This run uses the IHP SG13G2 PDK with a modified .lib file. The gates' delay, capacitance and power values were changed, so the results differ from those of the original IHP SG13G2. The other PDK files (.lef, .gds, wire RC) are unchanged.

### config.mk
export PLATFORM = ihp-sg13g2
export DESIGN_NAME = game_timer_ctrl_flat
export DESIGN_NICKNAME = d
export VERILOG_FILES = /design/src/rtl/game_timer_ctrl_if.sv /design/src/rtl/game_timer_ctrl.sv /design/src/flat_wrapper.sv
export SDC_FILE = /design/constraint.sdc
export NUM_CORES = 1
export LEC_CHECK = 0
export ABC_AREA = 1
export ABC_CLOCK_PERIOD_IN_PS = 2750
export BUFFER_PORTS_ARGS = -buffer_cell sg13g2_buf_2
export CORE_AREA = 18 18 107 110
export CTS_CLUSTER_SIZE = 5
export DETAILED_ROUTE_END_ITERATION = 12
export DIE_AREA = 0 0 125 128
export GPL_ROUTABILITY_DRIVEN = 0
export LIB_FILES = /design/modified/sg13g2_stdcell_typ_1p20V_25C.lib
export PLACE_DENSITY = 0.71
export SYNTH_ARGS = -nofsm -noshare
export SYNTH_HDL_FRONTEND = slang
export SYNTH_SLANG_ARGS = --single-unit
### constraint.sdc
create_clock -name clk -period 2.75 [get_ports clk]
set_clock_uncertainty 0.05 [all_clocks]
set_input_delay 0.275 -clock clk [delete_from_list [all_inputs] [get_ports clk]]
set_output_delay 0.275 -clock clk [all_outputs]
set_load 0.005 [all_outputs]
### src/rtl/game_timer_ctrl_if.sv
// Control-side bundle of game_timer_ctrl: game/counter inputs and the strobes it drives.
// The master drives the requests and counter status; the slave (the controller) drives the rest.
interface game_timer_ctrl_if;
    logic       start_game;
    logic       pause_req;
    logic       bonus_req;
    logic       timer_tc;
    logic [3:0] count_h;
    logic [3:0] count_m;
    logic       one_sec_en;
    logic       run_en;
    logic       load_n;
    logic       add_time_n;
    logic       time_up;
    logic [2:0] state;
    logic       low_time;

    modport master (
        output start_game, pause_req, bonus_req, timer_tc, count_h, count_m,
        input  one_sec_en, run_en, load_n, add_time_n, time_up, state, low_time
    );

    modport slave (
        input  start_game, pause_req, bonus_req, timer_tc, count_h, count_m,
        output one_sec_en, run_en, load_n, add_time_n, time_up, state, low_time
    );
endinterface

### src/rtl/game_timer_ctrl.sv
// Upstream control for the BCD game-time down counter: 1 s tick, load/bonus strobes, pause, expiry.
// Optional blinking low-time warning is built when TIMER_WARN_EN is defined.
module game_timer_ctrl #(
    parameter int unsigned TICKS_PER_SEC = 31_500_000,
    parameter int unsigned BONUS_MAX     = 3
) (
    input  logic             clk,
    input  logic             reset,
    game_timer_ctrl_if.slave bus
);

    localparam int unsigned PW = (TICKS_PER_SEC > 1) ? $clog2(TICKS_PER_SEC) : 1;
    localparam int unsigned QW = (BONUS_MAX > 0) ? $clog2(BONUS_MAX + 1) : 1;
    localparam logic [PW-1:0] PRESC_LAST = PW'(TICKS_PER_SEC - 1);
    localparam logic [QW-1:0] QUEUE_MAX  = QW'(BONUS_MAX);

    typedef enum logic [2:0] {
        StIdle    = 3'd0,
        StLoad    = 3'd1,
        StRun     = 3'd2,
        StPaused  = 3'd3,
        StExpired = 3'd4
    } state_e;

    state_e          r_state;
    state_e          w_next;
    logic            r_pause_q;
    logic            r_bonus_q;
    logic [PW-1:0]   r_presc;
    logic [QW-1:0]   r_queue;
    logic [QW-1:0]   w_queue_nxt;
    logic            r_one_sec_en;
    logic            r_run_en;
    logic            r_load_n;
    logic            r_add_time_n;
    logic            r_time_up;
    logic            w_pause_edge;
    logic            w_bonus_edge;
    logic            w_run_hold;
    logic            w_tick;
    logic            w_issue;
    logic            w_queue_live;

    assign w_pause_edge = bus.pause_req & ~r_pause_q;
    assign w_bonus_edge = bus.bonus_req & ~r_bonus_q;

    always_comb begin
        w_next = r_state;
        if (bus.start_game) begin
            w_next = StLoad;
        end else begin
            case (r_state)
                StIdle:    w_next = StIdle;
                StLoad:    w_next = StRun;
                StRun: begin
                    if (bus.timer_tc)  w_next = StExpired;
                    else if (w_pause_edge) w_next = StPaused;
                end
                StPaused:  if (w_pause_edge) w_next = StRun;
                StExpired: w_next = StExpired;
                default:   w_next = StIdle;
            endcase
        end
    end

    // Staying in RUN implies no restart, no expiry and no pause this cycle.
    assign w_run_hold = (r_state == StRun) && (w_next == StRun);
    assign w_tick     = w_run_hold && (r_presc == PRESC_LAST);

    // Strobe must not land on a tick cycle or the cycle right after one.
    assign w_issue = w_run_hold && (r_queue != '0) && (bus.count_m <= 4'd6) &&
                     !w_tick && !r_one_sec_en && r_add_time_n;

    assign w_queue_live = (r_state == StRun || r_state == StPaused) &&
                          (w_next == StRun || w_next == StPaused);

    always_comb begin
        w_queue_nxt = '0;
        if (w_queue_live) begin
            w_queue_nxt = r_queue;
            if (w_issue) begin
                if (!w_bonus_edge) w_queue_nxt = r_queue - QW'(1);
            end else if (w_bonus_edge && (r_queue != QUEUE_MAX)) begin
                w_queue_nxt = r_queue + QW'(1);
            end
        end
    end

    always_ff @(posedge clk or posedge reset) begin
        if (reset) begin
            r_state      <= StIdle;
            r_pause_q    <= 1'b0;
            r_bonus_q    <= 1'b0;
            r_presc      <= '0;
            r_queue      <= '0;
            r_one_sec_en <= 1'b0;
            r_run_en     <= 1'b0;
            r_load_n     <= 1'b1;
            r_add_time_n <= 1'b1;
            r_time_up    <= 1'b0;
        end else begin
            r_state      <= w_next;
            r_pause_q    <= bus.pause_req;
            r_bonus_q    <= bus.bonus_req;
            r_queue      <= w_queue_nxt;
            r_one_sec_en <= w_tick;
            r_run_en     <= (w_next == StRun);
            r_load_n     <= (w_next != StLoad);
            r_add_time_n <= !w_issue;
            r_time_up    <= (w_next == StExpired);
            if (w_next == StLoad || w_tick) begin
                r_presc <= '0;
            end else if (w_run_hold) begin
                r_presc <= r_presc + PW'(1);
            end
        end
    end

    assign bus.state      = r_state;
    assign bus.one_sec_en = r_one_sec_en;
    assign bus.run_en     = r_run_en;
    assign bus.load_n     = r_load_n;
    assign bus.add_time_n = r_add_time_n;
    assign bus.time_up    = r_time_up;

`ifdef TIMER_WARN_EN
    localparam int unsigned BLINK_CYC = (TICKS_PER_SEC >= 4) ? TICKS_PER_SEC / 4 : 1;
    localparam int unsigned BW        = (BLINK_CYC > 1) ? $clog2(BLINK_CYC) : 1;
    localparam logic [BW-1:0] BLINK_LAST = BW'(BLINK_CYC - 1);

    logic          r_low_time;
    logic          r_warn_on;
    logic [BW-1:0] r_blink_cnt;
    logic          w_warn;

    assign w_warn = (bus.count_h == 4'd0) && (bus.count_m == 4'd0);

    // Blink phase only advances while running; pause transitions freeze it.
    always_ff @(posedge clk or posedge reset) begin
        if (reset) begin
            r_low_time  <= 1'b0;
            r_warn_on   <= 1'b0;
            r_blink_cnt <= '0;
        end else if (w_run_hold) begin
            if (!w_warn) begin
                r_low_time  <= 1'b0;
                r_warn_on   <= 1'b0;
                r_blink_cnt <= '0;
            end else if (!r_warn_on) begin
                r_low_time  <= 1'b1;
                r_warn_on   <= 1'b1;
                r_blink_cnt <= '0;
            end else if (r_blink_cnt == BLINK_LAST) begin
                r_low_time  <= ~r_low_time;
                r_blink_cnt <= '0;
            end else begin
                r_blink_cnt <= r_blink_cnt + BW'(1);
            end
        end else if (!(w_next == StRun || w_next == StPaused)) begin
            r_low_time  <= 1'b0;
            r_warn_on   <= 1'b0;
            r_blink_cnt <= '0;
        end
    end

    assign bus.low_time = r_low_time;
`else
    assign bus.low_time = 1'b0;
`endif

endmodule

### src/flat_wrapper.sv
// flat-port wrapper written by rule: the top's interface ports become plain ports
module game_timer_ctrl_flat 
#(
    parameter int unsigned TICKS_PER_SEC = 31_500_000,
    parameter int unsigned BONUS_MAX     = 3
)
  (clk, reset, bus_start_game, bus_pause_req, bus_bonus_req, bus_timer_tc, bus_count_h, bus_count_m, bus_one_sec_en, bus_run_en, bus_load_n, bus_add_time_n, bus_time_up, bus_state, bus_low_time);
  game_timer_ctrl_if bus_i ();
  input  logic clk;
  input  logic reset;
  input wire logic [$bits(bus_i.start_game)-1:0] bus_start_game;
  input wire logic [$bits(bus_i.pause_req)-1:0] bus_pause_req;
  input wire logic [$bits(bus_i.bonus_req)-1:0] bus_bonus_req;
  input wire logic [$bits(bus_i.timer_tc)-1:0] bus_timer_tc;
  input wire logic [$bits(bus_i.count_h)-1:0] bus_count_h;
  input wire logic [$bits(bus_i.count_m)-1:0] bus_count_m;
  output wire logic [$bits(bus_i.one_sec_en)-1:0] bus_one_sec_en;
  output wire logic [$bits(bus_i.run_en)-1:0] bus_run_en;
  output wire logic [$bits(bus_i.load_n)-1:0] bus_load_n;
  output wire logic [$bits(bus_i.add_time_n)-1:0] bus_add_time_n;
  output wire logic [$bits(bus_i.time_up)-1:0] bus_time_up;
  output wire logic [$bits(bus_i.state)-1:0] bus_state;
  output wire logic [$bits(bus_i.low_time)-1:0] bus_low_time;
  assign bus_i.start_game = bus_start_game;
  assign bus_i.pause_req = bus_pause_req;
  assign bus_i.bonus_req = bus_bonus_req;
  assign bus_i.timer_tc = bus_timer_tc;
  assign bus_i.count_h = bus_count_h;
  assign bus_i.count_m = bus_count_m;
  assign bus_one_sec_en = bus_i.one_sec_en;
  assign bus_run_en = bus_i.run_en;
  assign bus_load_n = bus_i.load_n;
  assign bus_add_time_n = bus_i.add_time_n;
  assign bus_time_up = bus_i.time_up;
  assign bus_state = bus_i.state;
  assign bus_low_time = bus_i.low_time;
  game_timer_ctrl #(.TICKS_PER_SEC(TICKS_PER_SEC), .BONUS_MAX(BONUS_MAX)) u_core (.clk(clk), .reset(reset), .bus(bus_i));
endmodule
### ihp-sg13g2_excerpts/config.mk
# Some lines of ihp-sg13g2/config.mk
# A value set with ?= is a default, which the design's own settings replace.
export DONT_USE_CELLS += \
sg13g2_lgcp_1 \
sg13g2_sighold \
sg13g2_slgcp_1 \
sg13g2_dfrbp_2
export IO_PLACER_V ?= Metal2
export IO_PLACER_H ?= Metal3
export MIN_ROUTING_LAYER    ?= Metal2
export MAX_ROUTING_LAYER    ?= Metal5
### ihp-sg13g2_excerpts/tech.lef
# Some lines of ihp-sg13g2/lef/sg13g2_tech.lef
LAYER Metal2
  TYPE ROUTING ;
  DIRECTION VERTICAL ;
  PITCH 0.48 ;
  WIDTH 0.20 ;
END Metal2
LAYER Metal3
  TYPE ROUTING ;
  DIRECTION HORIZONTAL ;
  PITCH 0.42 ;
  WIDTH 0.20 ;
END Metal3
LAYER Metal4
  TYPE ROUTING ;
  DIRECTION VERTICAL ;
  PITCH 0.48 ;
  WIDTH 0.20 ;
END Metal4
LAYER Metal5
  TYPE ROUTING ;
  DIRECTION HORIZONTAL ;
  PITCH 0.42 ;
  WIDTH 0.20 ;
END Metal5
# Some lines of ihp-sg13g2/lef/sg13g2_stdcell.lef
SITE CoreSite
  CLASS CORE ;
  SIZE 0.48 BY 3.78 ;
END CoreSite
### ihp-sg13g2_excerpts/setRC.tcl
# Some lines of ihp-sg13g2/setRC.tcl
# Resistance in kohm and capacitance in pF, per um of wire. Final timing uses extracted values instead.
set_layer_rc -layer Metal2 -resistance 2.53519E-03 -capacitance 1.69121E-04
set_layer_rc -layer Metal3 -resistance 1.54329E-03 -capacitance 1.82832E-04
set_layer_rc -layer Metal4 -resistance 6.31424E-04 -capacitance 1.66454E-04
set_layer_rc -layer Metal5 -resistance 6.84051E-04 -capacitance 8.57431E-05
set_wire_rc -signal -resistance 2.07259E-03 -capacitance 1.73072E-04
set_wire_rc -clock -resistance 2.48603E-03 -capacitance 1.44812E-04
### ihp-sg13g2_excerpts/modified/cells.lib
/* Modified .lib (not the original IHP SG13G2 values) */
/* Excerpt of the modified library that the flow read. Cells: for some kinds of gate, the type with
   the most total area after synthesis of run 1. It also covers part of the worst setup path after
   synthesis of run 1. Delay tables are given for some arcs of that path, cut to the rows and
   columns near its slews and loads. Further tables are examples, with their first few index points
   only. Everything else is left out. */
/* /design/modified/sg13g2_stdcell_typ_1p20V_25C.lib (modified) */
library (sg13g2_stdcell_typ_1p20V_25C) {
  delay_model : table_lookup;
  capacitive_load_unit (1,pf);
  leakage_power_unit : "1pW";
  time_unit : "1ns";
  voltage_unit : "1V";
  nom_voltage : 1.2;
  power_lut_template (POWER_7x7ds1) {
    variable_1 : input_transition_time;
    variable_2 : total_output_net_capacitance;
  }
  lu_table_template (TIMING_DELAY_7x7ds1) {
    variable_1 : input_net_transition;
    variable_2 : total_output_net_capacitance;
  }
  power_lut_template (passive_POWER_7x1ds1) {
    variable_1 : input_transition_time;
  }
  cell (sg13g2_a21oi_1) {
    area : 9.072;
    cell_leakage_power : 135.083;
    pin (Y) {
      direction : "output";
      function : "!((A1*A2)+B1)";
      timing () {
        related_pin : "A1";
        timing_sense : negative_unate;
        timing_type : combinational;
        cell_rise (TIMING_DELAY_7x7ds1) {
          index_1 ("0.0186, 0.0966");
          index_2 ("0.001, 0.0234");
          values ( \
            "0.0745872, 0.284138", \
            "0.11551, 0.335748" \
          );
        }
      }
    }
    pin (A1) {
      direction : "input";
      capacitance : 0.00210974;
    }
    pin (A2) {
      direction : "input";
      capacitance : 0.00213464;
    }
    pin (B1) {
      direction : "input";
      capacitance : 0.0020148;
    }
  }
  cell (sg13g2_and3_1) {
    area : 12.7008;
    cell_leakage_power : 146.662;
    pin (X) {
      direction : "output";
      function : "(A*B*C)";
      timing () {
        related_pin : "A";
        timing_sense : positive_unate;
        timing_type : combinational;
        cell_rise (TIMING_DELAY_7x7ds1) {
          index_1 ("0.0186, 0.0966");
          index_2 ("0.001, 0.0234");
          values ( \
            "0.127659, 0.235021", \
            "0.172814, 0.280902" \
          );
        }
      }
    }
    pin (A) {
      direction : "input";
      capacitance : 0.00253572;
    }
    pin (B) {
      direction : "input";
      capacitance : 0.00251441;
    }
    pin (C) {
      direction : "input";
      capacitance : 0.00252248;
    }
  }
  cell (sg13g2_buf_4) {
    area : 14.5152;
    cell_leakage_power : 253.015;
    pin (X) {
      direction : "output";
      function : "A";
    }
    pin (A) {
      direction : "input";
      capacitance : 0.00359109;
    }
  }
  cell (sg13g2_buf_8) {
    area : 23.5872;
    pin (X) {
      direction : "output";
      function : "A";
      timing () {
        related_pin : "A";
        timing_sense : positive_unate;
        timing_type : combinational;
        cell_rise (TIMING_DELAY_7x7ds1) {
          index_1 ("0.0186, 0.0966");
          index_2 ("0.001, 0.1872");
          values ( \
            "0.0860404, 0.198215", \
            "0.144265, 0.25825" \
          );
        }
      }
    }
    pin (A) {
      direction : "input";
      capacitance : 0.00830881;
    }
  }
  cell (sg13g2_dfrbpq_1) {
    area : 48.9888;
    cell_leakage_power : 536.042;
    pin (Q) {
      direction : "output";
      function : "IQ";
      timing () {
        related_pin : "CLK";
        timing_sense : non_unate;
        timing_type : rising_edge;
        cell_fall (TIMING_DELAY_7x7ds1) {
          index_1 ("0.0186, 0.0966");
          index_2 ("0.001, 0.0234");
          values ( \
            "0.225256, 0.305312", \
            "0.280165, 0.360405" \
          );
        }
      }
    }
    pin (CLK) {
      direction : "input";
      capacitance : 0.00238192;
      internal_power () {
        rise_power (passive_POWER_7x1ds1) {
          index_1 ("0.0186, 0.0966");
          values ( \
            "0.00850604, 0.00820859" \
          );
        }
      }
    }
    pin (D) {
      direction : "input";
      capacitance : 0.00122087;
    }
    pin (RESET_B) {
      direction : "input";
      capacitance : 0.00437453;
    }
    ff (IQ,IQN) {
      clear : "RESET_B'";
      clocked_on : "CLK";
      next_state : "D";
    }
  }
  cell (sg13g2_inv_1) {
    area : 5.4432;
    cell_leakage_power : 70.5636;
    pin (Y) {
      direction : "output";
      function : "!(A)";
    }
    pin (A) {
      direction : "input";
      capacitance : 0.00286745;
    }
  }
  cell (sg13g2_inv_4) {
    area : 10.8864;
    pin (Y) {
      direction : "output";
      function : "!(A)";
      timing () {
        related_pin : "A";
        timing_sense : negative_unate;
        timing_type : combinational;
        cell_rise (TIMING_DELAY_7x7ds1) {
          index_1 ("0.0186, 0.0966, 0.174");
          index_2 ("0.001, 0.0936");
          values ( \
            "0.0202191, 0.102136", \
            "0.0375899, 0.153457", \
            "0.0459448, 0.194011" \
          );
        }
      }
    }
    pin (A) {
      direction : "input";
      capacitance : 0.0112211;
    }
  }
  cell (sg13g2_nand2_1) {
    area : 7.2576;
    cell_leakage_power : 59.3093;
    pin (Y) {
      direction : "output";
      function : "!(A*B)";
      internal_power () {
        related_pin : "B";
        rise_power (POWER_7x7ds1) {
          index_1 ("0.0186, 0.0966");
          index_2 ("0.001, 0.0234");
          values ( \
            "0.0022826, 0.00245524", \
            "0.00210409, 0.00229595" \
          );
        }
      }
    }
    pin (A) {
      direction : "input";
      capacitance : 0.00193357;
    }
    pin (B) {
      direction : "input";
      capacitance : 0.00199534;
    }
  }
  cell (sg13g2_nand3_1) {
    area : 9.072;
    pin (Y) {
      direction : "output";
      function : "!(A*B*C)";
      timing () {
        related_pin : "A";
        timing_sense : negative_unate;
        timing_type : combinational;
        cell_fall (TIMING_DELAY_7x7ds1) {
          index_1 ("0.0186, 0.0966");
          index_2 ("0.001, 0.0234");
          values ( \
            "0.047444, 0.194662", \
            "0.0749742, 0.234447" \
          );
        }
      }
      timing () {
        related_pin : "C";
        timing_sense : negative_unate;
        timing_type : combinational;
        cell_fall (TIMING_DELAY_7x7ds1) {
          index_1 ("0.0186, 0.0966");
          index_2 ("0.001, 0.0234, 0.039");
          values ( \
            "0.0617232, 0.207914, 0.308278", \
            "0.0895243, 0.241664, 0.342566" \
          );
        }
      }
    }
    pin (A) {
      direction : "input";
      capacitance : 0.00192945;
    }
    pin (B) {
      direction : "input";
      capacitance : 0.00201636;
    }
    pin (C) {
      direction : "input";
      capacitance : 0.00199604;
    }
  }
  cell (sg13g2_nor2_1) {
    area : 7.2576;
    cell_leakage_power : 55.5587;
    pin (Y) {
      direction : "output";
      function : "!(A+B)";
      internal_power () {
        related_pin : "B";
        rise_power (POWER_7x7ds1) {
          index_1 ("0.0186, 0.0966");
          index_2 ("0.001, 0.0234, 0.039");
          values ( \
            "0.00188939, 0.00224278, 0.0022449", \
            "0.00181883, 0.00202853, 0.00205858" \
          );
        }
      }
    }
    pin (A) {
      direction : "input";
      capacitance : 0.00294946;
    }
    pin (B) {
      direction : "input";
      capacitance : 0.00283149;
    }
  }
  cell (sg13g2_nor2_2) {
    area : 10.8864;
    pin (Y) {
      direction : "output";
      function : "!(A+B)";
      timing () {
        related_pin : "B";
        timing_sense : negative_unate;
        timing_type : combinational;
        cell_rise (TIMING_DELAY_7x7ds1) {
          index_1 ("0.0186, 0.0966, 0.174");
          index_2 ("0.001, 0.0234");
          values ( \
            "0.0307503, 0.098324", \
            "0.0510691, 0.13191", \
            "0.0615245, 0.159997" \
          );
        }
      }
    }
    pin (A) {
      direction : "input";
      capacitance : 0.00562922;
    }
    pin (B) {
      direction : "input";
      capacitance : 0.00543619;
    }
  }
  cell (sg13g2_o21ai_1) {
    area : 9.072;
    cell_leakage_power : 136.771;
    pin (Y) {
      direction : "output";
      function : "!((A1+A2)*B1)";
      timing () {
        related_pin : "A1";
        timing_sense : negative_unate;
        timing_type : combinational;
        cell_rise (TIMING_DELAY_7x7ds1) {
          index_1 ("0.0186, 0.0966, 0.174");
          index_2 ("0.001, 0.0234");
          values ( \
            "0.0989254, 0.330968", \
            "0.141115, 0.378927", \
            "0.168548, 0.419972" \
          );
        }
      }
    }
    pin (A1) {
      direction : "input";
      capacitance : 0.00276467;
    }
    pin (A2) {
      direction : "input";
      capacitance : 0.00273929;
    }
    pin (B1) {
      direction : "input";
      capacitance : 0.0026319;
    }
  }
  cell (sg13g2_tielo) {
    area : 7.2576;
    cell_leakage_power : 50.9062;
    pin (L_LO) {
      direction : "output";
      function : "0";
    }
  }
}
(results with the modified .lib)
# --- Cells and area after synthesis of run 1, for the excerpt's cell types ---
synth_cell_usage:
  columns: ["cell", "count", "area_um2"]
  rows:
  - ["dfrbpq_1", 36, 1763.6]
  - ["nand2_1", 49, 355.6]
  - ["nor2_1", 44, 319.3]
  - ["inv_1", 38, 206.8]
  - ["nand3_1", 20, 181.4]
  - ["nor2_2", 7, 76.2]
  - ["a21oi_1", 7, 63.5]
  - ["buf_4", 2, 29.0]
  - ["o21ai_1", 3, 27.2]
  - ["buf_8", 1, 23.6]
  - ["and3_1", 1, 12.7]
  - ["inv_4", 1, 10.9]
  - ["tielo", 1, 7.3]
  - ["types not in the excerpt (12)", 62, 635.0]
  - ["all cells", 272, 3712.3]

# --- Worst setup path after synthesis of run 1, arc by arc ---
# Ideal clock, no wire load.
synth_launch:
  kind: "flip-flop to flip-flop"
  launch_clock_arrival_ns: 0.0000
synth_arcs:
  columns: ["cell", "pins", "edge_in_out", "input_transition_ns", "fanout", "output_load_pF", "cell_delay_ns"]
  rows:
  - ["dfrbpq_1", "CLK -> Q", "rise -> fall", 0.0000, 4, 0.0210, 0.2834]
  - ["inv_4", "A -> Y", "fall -> rise", 0.1047, 3, 0.0087, 0.0483]
  - ["nand2_2", "A -> Y", "rise -> fall", 0.0384, 3, 0.0110, 0.0607]
  - ["nor2_2", "B -> Y", "fall -> rise", 0.0565, 3, 0.0088, 0.0665]
  - ["nand2b_2", "B -> Y", "rise -> fall", 0.0608, 2, 0.0056, 0.0542]
  - ["nand2_2", "A -> Y", "fall -> rise", 0.0404, 2, 0.0050, 0.0346]
  - ["nand3_1", "C -> Y", "rise -> fall", 0.0320, 3, 0.0090, 0.1193]
  - ["nand2_2", "A -> Y", "fall -> rise", 0.1089, 4, 0.0143, 0.0733]
  - ["buf_8", "A -> X", "rise -> rise", 0.0595, 10, 0.0239, 0.1305]
  - ["nand3_1", "A -> Y", "rise -> fall", 0.0420, 2, 0.0056, 0.0865]
  - ["nor2b_1", "A -> Y", "fall -> rise", 0.0843, 2, 0.0058, 0.0846]
  - ["nor2_1", "B -> Y", "rise -> fall", 0.0770, 1, 0.0030, 0.0436]
  - ["nor2_1", "A -> Y", "fall -> rise", 0.0281, 1, 0.0012, 0.0456]
synth_capture:
  arrival_time_ns: 1.1311
  required_ns: 2.5218
  setup_slack_ns: 1.3907

(results with the modified .lib)
==> results of run 1 <==
## worst max-delay path, delay by kind of cell
kind	cells	cell delay [ps]
and+or+nand+nor	11	820
buffers and inverters	3	1010
## cells in the mapped netlist, drive strengths merged
master | instances | share of area (%)
nand2 | 57 | 12
nor2 | 51 | 11
inv | 41 | 6.3
dfrbpq | 36 | 48
nor3 | 25 | 7.1
nand3 | 20 | 4.9
nor2b | 13 | 3.3
a21oi | 7 | 1.7
buf | 5 | 1.8
nand4 | 5 | 1.5
nand2b | 3 | 0.88
o21ai | 3 | 0.73
nand3b | 2 | 0.68
nor4 | 2 | 0.59
and3 | 1 | 0.34
tielo | 1 | 0.20
## how the worst max path moves through the flow
stage                                     to                start
after global placement    u_core.r_presc[15]       bus_start_game
after CTS                 u_core.r_presc[15]        bus_pause_req
after detailed placement  u_core.r_presc[15]       bus_start_game
after floorplan           u_core.r_presc[10]  u_core.bus.state[2]
after global routing      u_core.r_presc[15]        bus_pause_req
final                     u_core.r_presc[15]        bus_pause_req
## stage by stage
stage | std cells | util (%) | total power (uW)
after floorplan | 272 | - | 600.2
after global placement | 293 | 48.23 | 617.8
after detailed placement | 293 | 48.23 | 618.8
after CTS | 308 | 50.72 | 855.2
after global routing | 308 | 50.72 | 883.3
final | 308 | 50.72 | 842.4
## sequential cells by signal, summed over array words and instances (netlist names)
| signal | count |
|---|---|
| u_core.bus.run_en | 1 |
| u_core.r_bonus_q | 1 |
| u_core.bus.load_n | 1 |
| u_core.r_presc | 25 |
| u_core.r_pause_q | 1 |
| u_core.bus.state | 3 |
| u_core.bus.add_time_n | 1 |
| u_core.r_queue | 2 |
| u_core.bus.one_sec_en | 1 |
## power groups by stage
stage	registers (uW)	logic, uW	clock network [uW]
after global placement	565	53.1	0
after CTS	554	55.5	245
after floorplan	564	35.9	0
after global routing	554	62.9	266
after detailed placement	565	54.0	0
final	555	54.9	233
## cells by family (layout without fill, tap and decap cells)
family | Yosys count | in the layout | synth area share (%)
compound gates | 10 | 10 | 2.444
buf+inv | 46 | 82 | 8.065
flops | 36 | 36 | 47.51
other cells | 1 | 1 | 0.1955
simple gates | 179 | 179 | 41.79
## final cells by class
cell class | instances | share of cell area (%)
Timing Repair Buffer | 28 | 6.205
Tie cell | 1 | 0.1786
Multi-Input combinational cell | 189 | 40.40
Clock buffer | 13 | 4.107
Sequential cell | 36 | 43.39
Inverter | 41 | 5.714
## layer usage
metal | routed length (um) | part of all wire, % | vias to the layer above | GRT usage [%]
Metal4 | 162 | 2.8 | 2 | 0
Metal3 | 2540 | 44 | 23 | 8.243
Metal2 | 3002 | 52 | 731 | 14.40
Metal5 | 21 | 0.37 | - | 0
Metal1 | - | - | 951 | -
==> results_dict.tcl, run 1 <==
set metrics [dict create \
    antenna_found_initial 0 \
    synth_nets 286 \
    hold_buffers 2 \
    status "finished, final reports clean" \
    crit_top_cell "nand2_1" \
    relSlewSlack_pct 87.21 \
    cts_setup_buffers 0 \
    reg2reg_slack_ps 930 \
    worstSetupPathType "primary input to register" \
    grt_max_degree 9 \
    root_buffer "buf_4" \
    swShare_pct 18.12 \
    fillCellCount 476 \
    path_clk_slew_ps 60 \
    numCtsBuffers 9 \
    p_int_uw 689.5 \
    cts.sinks 36 \
    drv_fanout 0 \
    p_sw_uw 152.7 \
    clk_path_buf_depth 2 \
    area.growth.synth_to_final_pct 9.482 \
    final_cell_area_um2 4064 \
    place_area_um2 3865 \
    timing.final.crit_share_pct 71.34 \
    taps 0 \
    p_comb_share_pct 6.5 \
    hold_viol 0 \
    dp.final_hpwl_mm 4.375 \
    crit_required_ps 2900 \
    vias_per_cell 5.542 \
    r2r_end "u_core.r_presc[15]" \
    whs_ps 69.32 \
    hp-start "bus_start_game" \
    dr.pass1.iters 4 \
    drt-initial-drc-count 74 \
    r2r-start "u_core.bus.state[1]" \
    die_h_um 128 \
    multi_input_area_um2 1642 \
    io_buffers 17 \
    tightest_slew_ps 320.7 \
    grt_pass1_wl_mm 9.698 \
    p_leak_uw 0.2281 \
    die-area_um2 16000 \
    synthesis.area_um2 3712 \
    wirelength_mm 5.726 \
    r2r_cells 12 \
    num_vias 1707 \
    ys_ff_latch 36 \
    cp.arrival_ps 2120 \
    syn_inst 272 \
    layout_common_cells "49 x nand2_1, 44 x nor2_1, 38 x inv_1" \
    syn_area_per_cell_um2 13.65 \
    clk_latency_ps 370 \
    crit_chain "dlygate4sd3_1, buf_2, nand2_1, nand2_1, nand2_1, nor2_1, nor2b_1, nor3_2, nand2_1, nand2_1, buf_1, nor2_1, nand3_1, nand2_1" \
    routedWlPerCell_um 18.59 \
    yosysWarningCount 1 \
    cp-end-kind "register" \
    tns_ps 0 \
    grt_pass1_vias 1674 \
    start_kind "primary input" \
    start_util_pct 46.33 \
    setup_ws_ps 788.1 \
    hp-class "primary input to register" \
    grt_usage_pct 5.441 \
    critical-path-slowest-cell "dlygate4sd3_1" \
    htreeDepth 3 \
    pwr-share-clk_pct 27.6 \
    cap_violations 0 \
    cts_tree "done" \
    p_per_area_nw_per_um2 207.3 \
    vdd_drop_max_mv 3.788 \
    drive_above_1_share_pct 17.86 \
    place_ws_ps 914.1 \
    final_common_cell "nand2_1" \
    cp_max_fo 7 \
    fin_crit_ps 1962 \
    io_pins 23 \
    ff_latch_area_um2 1764 \
    nNetsFinal 320 \
    slowest_delay_ps 550 \
    holdPathEnd "u_core.bus.load_n" \
    synth_cell_types 25 \
    ant_nets 0 \
    final_max_slew_viol_count 0 \
    power_frac_seq_pct 65.9 \
    cts_resized 0 \
    die_w_um 125 \
    core_area_um2 8012 \
    rows 24 \
    clock.fmax_ghz 0.5097 \
    n_antenna_cell 0 \
    route.detailed.drc 0 \
    setup_viol 0 \
    grt_overflow_total 0 \
    rsz0062_at_grt "no" \
    seq_area_frac_synth_pct 47.51 \
    hold_depth 1 \
]
No activity file was read; power rests on OpenSTA's default activity.
==> run 2, diff against run 1 <==
--- a/config.mk
+++ b/config.mk
@@ -6,7 +6,7 @@
 export NUM_CORES = 1
 export LEC_CHECK = 0
 export ABC_AREA = 1
-export ABC_CLOCK_PERIOD_IN_PS = 2750
+export ABC_CLOCK_PERIOD_IN_PS = 1900
 export BUFFER_PORTS_ARGS = -buffer_cell sg13g2_buf_2
 export CORE_AREA = 18 18 107 110
 export CTS_CLUSTER_SIZE = 5
==> constraint.sdc (replaced) <==
create_clock -name clk -period 1.9 [get_ports clk]
set_clock_uncertainty 0.05 [all_clocks]
set_input_delay 0.19 -clock clk [delete_from_list [all_inputs] [get_ports clk]]
set_output_delay 0.19 -clock clk [all_outputs]
set_load 0.005 [all_outputs]
(results with the modified .lib)
==> results_dict.tcl, run 2 (synthesized netlist as in run 1, its figures left out) <==
set metrics [dict create \
    cts.sinks 36 \
    dr_wl_metal4_um 178 \
    die-area_um2 16000 \
    p_per_area_nw_per_um2 294.2 \
    wirelength_mm 5.889 \
    ant_nets 0 \
    hp-class "primary input to register" \
    grt_overflow_total 0 \
    root_buffer "buf_4" \
    dp.cells 294 \
    r2r-start "u_core.bus.state[1]" \
    grt_usage_pct 5.467 \
    cts_tree "done" \
    taps 0 \
    n_antenna_cell 0 \
    setup_ws_ps 118.5 \
    multi_input_area_um2 1646 \
    numCtsBuffers 9 \
    routedWlPerCell_um 18.70 \
    cp_max_fo 5 \
    reg2reg_slack_ps 180 \
    worstSetupPathType "primary input to register" \
    timing.final.crit_share_pct 93.76 \
    num_vias 1738 \
    fillCellCount 483 \
    start_kind "primary input" \
    final_max_slew_viol_count 0 \
    io_pins 23 \
    vdd_drop_max_mv 5.189 \
    crit_required_ps 2040 \
    crit_top_cell "nand2_1" \
    p_leak_uw 0.2207 \
    tns_ps 0 \
    rsz0062_at_grt "no" \
    r2r_end "u_core.r_presc[1]" \
    ff_latch_area_um2 1764 \
    vias_per_cell 5.517 \
    final_common_cell "nand2_1" \
    drt-initial-drc-count 155 \
    r2r_cells 10 \
    clk_latency_ps 370 \
    holdPathEnd "u_core.bus.add_time_n" \
    fin_crit_ps 1781 \
    layout_common_cells "49 x nand2_1, 44 x nor2_1, 38 x inv_1" \
    status "finished, final reports clean" \
    route.detailed.drc 0 \
    clock.fmax_ghz 0.5613 \
    die_h_um 128 \
    final_cells 315 \
    critical-path-slowest-cell "dlygate4sd3_1" \
    grt_pass1_vias 1748 \
    io_buffers 17 \
    die_w_um 125 \
    hold_viol 0 \
    cp-end-kind "register" \
    dp.final_hpwl_mm 4.419 \
    crit_chain "dlygate4sd3_1, buf_8, inv_4, nor2b_2, nand2_1, nand2_1, nand3_1, nand2_2, buf_1, nand2_1, nor3_1, nor2_1, nor2_1" \
    setup_viol 0 \
    path_clk_slew_ps 60 \
    grt_pass1_wl_mm 9.777 \
    clk_path_buf_depth 2 \
    top_register "u_core.r_presc" \
    hp-start "bus_count_m[3]" \
    core_area_um2 8012 \
    htreeDepth 3 \
    dr_wl_metal3_mm 2.618 \
    grt_max_degree 9 \
    nNetsFinal 327 \
    drive_above_1_share_pct 18.73 \
    place_ws_ps 198.1 \
    dr.pass1.iters 4 \
    drv_fanout 0 \
    start_util_pct 46.33 \
    slowest_delay_ps 590 \
    rows 24 \
    area.growth.synth_to_final_pct 12.61 \
    cap_violations 0 \
    cp.arrival_ps 1920 \
    relSlewSlack_pct 87.16 \
    metal2_length_mm 3.092 \
    antenna_found_initial 0 \
    tightest_slew_ps 321.9 \
    largest_reg_flops 25 \
    hold_depth 4 \
]
run 2: critical path: cells and delay by family:
family                 cells  cell delay [ps]
AND/OR/NAND/NOR            9              770
buffers and inverters      4              940
run 2: final cells by class:
type / count / share of cell area, %
sequential: 36 / 42.19
tie: 1 / 0.1736
multi-input combinational: 189 / 39.37
timing repair buffer: 35 / 8.637
clock buffer: 13 / 3.993
inverter: 41 / 5.642
run 2: power by group:
group	switching (uW)	total, uW	internal (uW)
clock network	168	338	169
logic	49.0	88.9	39.9
registers	7.38	803	796
total	225	1230	1010
run 2: timing repair:
action,CTS,global route
endpoints found under the setup margin,0,6
hold buffers,3,0
hold endpoints to repair,4,0
setup buffers,0,5
resized for setup,0,4
run 2: worst max path at each step:
stage	start	to	slack, ps	cells past startpoint
final	bus_start_game	u_core.r_presc[7]	120	13
after global routing	bus_start_game	u_core.r_presc[23]	1	13
after detailed placement	u_core.bus.state[1]	u_core.r_presc[1]	200	10
after global placement	u_core.bus.state[1]	u_core.r_presc[9]	260	10
after floorplan	u_core.bus.state[2]	u_core.r_presc[10]	540	12
after CTS	bus_start_game	u_core.r_presc[23]	80	13
run 2: metal layers:
metal / vias up / global-route usage [%] / share of wire, %
Metal1: 967 / - / -
Metal2: 742 / 14.46 / 53
Metal3: 29 / 8.243 / 44
Metal4: 0 / 0.06088 / 3.0
Metal5: - / 0 / 0
run 2: metrics by stage:
stage	area (um2)	utilization [%]	total power, uW	hold slack, ps
global placement	3905	48.73	897.9	293.1
detailed placement	3905	48.73	899.6	297.2
CTS	4121	51.43	1240	4.241
finish	4180	52.17	1230	23.40
floorplan	3712	-	868.6	187.1
global route	4180	52.17	1282	13.30
==> run 3, diff against run 2 <==
--- a/config.mk
+++ b/config.mk
@@ -8,13 +8,13 @@
 export ABC_AREA = 1
 export ABC_CLOCK_PERIOD_IN_PS = 1900
 export BUFFER_PORTS_ARGS = -buffer_cell sg13g2_buf_2
-export CORE_AREA = 18 18 107 110
+export CORE_AREA = 18 18 100 103
 export CTS_CLUSTER_SIZE = 5
 export DETAILED_ROUTE_END_ITERATION = 12
-export DIE_AREA = 0 0 125 128
+export DIE_AREA = 0 0 118 121
 export GPL_ROUTABILITY_DRIVEN = 0
 export LIB_FILES = /design/modified/sg13g2_stdcell_typ_1p20V_25C.lib
-export PLACE_DENSITY = 0.71
+export PLACE_DENSITY = 0.81
 export SYNTH_ARGS = -nofsm -noshare
 export SYNTH_HDL_FRONTEND = slang
 export SYNTH_SLANG_ARGS = --single-unit
(results with the modified .lib)
==> results_dict.tcl, run 3 (synthesized netlist as in run 1, its figures left out) <==
set metrics [dict create \
    status "finished, final reports clean" \
    p_comb_share_pct 6.9 \
    start_kind "primary input" \
    relSlewSlack_pct 87.01 \
    clk_latency_ps 360 \
    timing.final.crit_share_pct 88.53 \
    vdd_drop_max_mv 1.909 \
    p_sw_uw 210.3 \
    grt_overflow_total 0 \
    ant_nets 0 \
    final_max_slew_viol_count 0 \
    cp_max_fo 8 \
    io_pins 23 \
    io_buffers 17 \
    pwr-share-clk_pct 26.8 \
    drive_above_1_share_pct 17.95 \
    crit_required_ps 2040 \
    top_register "u_core.r_presc" \
    nNetsFinal 324 \
    root_buffer "buf_4" \
    path_clk_slew_ps 60 \
    p_per_area_nw_per_um2 293.6 \
    grt_pass1_vias 1745 \
    hold_viol 0 \
    rsz0062_at_grt "no" \
    num_vias 1713 \
    cap_violations 0 \
    drv_fanout 0 \
    route.detailed.drc 0 \
    fin_crit_ps 1682 \
    tightest_slew_ps 325.6 \
    start_util_pct 54.71 \
    clk_path_buf_depth 2 \
    taps 0 \
    setup_viol 0 \
    grt_max_degree 9 \
    cts.sinks 36 \
    dp.final_hpwl_mm 4.346 \
    swShare_pct 17.34 \
    whs_ps 19.82 \
    layout_common_cells "49 x nand2_1, 44 x nor2_1, 38 x inv_1" \
    antenna_found_initial 0 \
    largest_reg_flops 25 \
    p_leak_uw 0.1597 \
    die_h_um 121 \
    htreeDepth 3 \
    numCtsBuffers 9 \
    die_w_um 118 \
    cp.arrival_ps 1830 \
    drt-initial-drc-count 96 \
    die-area_um2 14280 \
    n_antenna_cell 0 \
    rows 22 \
    clock.fmax_ghz 0.5945 \
    grt_pass1_wl_mm 9.842 \
    cp-end-kind "register" \
    wirelength_mm 5.606 \
    grt_usage_pct 6.209 \
    core_area_um2 6786 \
    routedWlPerCell_um 17.97 \
    worstSetupPathType "primary input to register" \
    fillCellCount 373 \
    dr.pass1.iters 4 \
    area.growth.synth_to_final_pct 11.29 \
    p_int_uw 1002 \
    cts_tree "done" \
    tns_ps 0 \
    power_frac_seq_pct 66.3 \
    final_common_cell "nand2_1" \
    vias_per_cell 5.490 \
    hp-class "primary input to register" \
]
run 3: cell types whose count changed in the layout (fill, tap and decap cells not counted):
cell           before  now
buf_1              12   11
buf_2              21   20
buf_8               3    2
dlygate4sd2_1       0    1
dlygate4sd3_1       3    2
inv_2               1    2
inv_4               2    1
nor2b_1            11   12
nor2b_2             2    1
run 3: final cells by class:
cell class	count	area, um2	share of cell area [%]
tie cells	1	7.258	0.1757
multi-input cells	189	1642	39.75
repair buffers	32	319.3	7.729
flip-flops and latches	36	1764	42.69
inverters	41	232.2	5.621
clock buffers	13	166.9	4.040
run 3: power by group through the flow:
stage / registers, uW / logic (uW) / clock network (uW)
after floorplan: 817 / 52.0 / 0
after global placement: 817 / 78.9 / 0
after detailed placement: 817 / 79.6 / 0
after CTS: 803 / 83.0 / 337
after global routing: 803 / 95.8 / 376
final: 804 / 83.9 / 325
run 3: timing repair:
item | in CTS | in global routing
endpoints found under the hold margin | 3 | 0
hold buffers | 3 | 0
endpoints found under the setup margin | 0 | 8
gates resized for setup | 0 | 3
setup buffers | 0 | 4
run 3: metrics by stage:
| step | cells | total power (uW) | cell area [um2] | util (%) | worst slack (ps) |
|---|---|---|---|---|---|
| 4_1_cts | 309 | 1224 | 4099 | 60.40 | 68.33 |
| 2_1_floorplan | 272 | 868.6 | 3712 | - | 540.7 |
| 3_5_place_dp | 293 | 896.8 | 3883 | 57.22 | 283.1 |
| 6_report | 312 | 1213 | 4131 | 60.88 | 217.9 |
| 3_3_place_gp | 293 | 896.1 | 3883 | 57.22 | 285.7 |
| 5_1_grt | 312 | 1275 | 4131 | 60.88 | 19.82 |
run 3: critical path: stages:
cell	delay [ps]
dlygate4sd3_1	550
inv_1	50
nor2_1	60
nor2_1	40
nor2b_1	50
nand2_1	50
nand2_1	40
nand3_1	130
nand2_2	130
buf_8	170
nand3_1	170
nor2_2	110
nor2_1	50
nor2_2	40
run 3: layer usage:
metal   global-route usage (%)  wire (um)
Metal2                   17.43       3058
Metal3                   8.692       2352
Metal5                       0         13
Metal4                       0        180
run 3: path summary, 6_finish.rpt:
check	cells past startpoint	end	from	slack [ps]
max	14	u_core.r_presc[23]	bus_pause_req	220
max reg2reg	12	u_core.r_presc[23]	u_core.bus.state[2]	240
min in group asynchronous	2	u_core.bus.state[0]	reset	260
max in group asynchronous	3	u_core.bus.one_sec_en	reset	1070
min reg2reg	2	u_core.r_presc[15]	u_core.r_presc[15]	360
min	4	u_core.bus.add_time_n	bus_count_m[3]	20
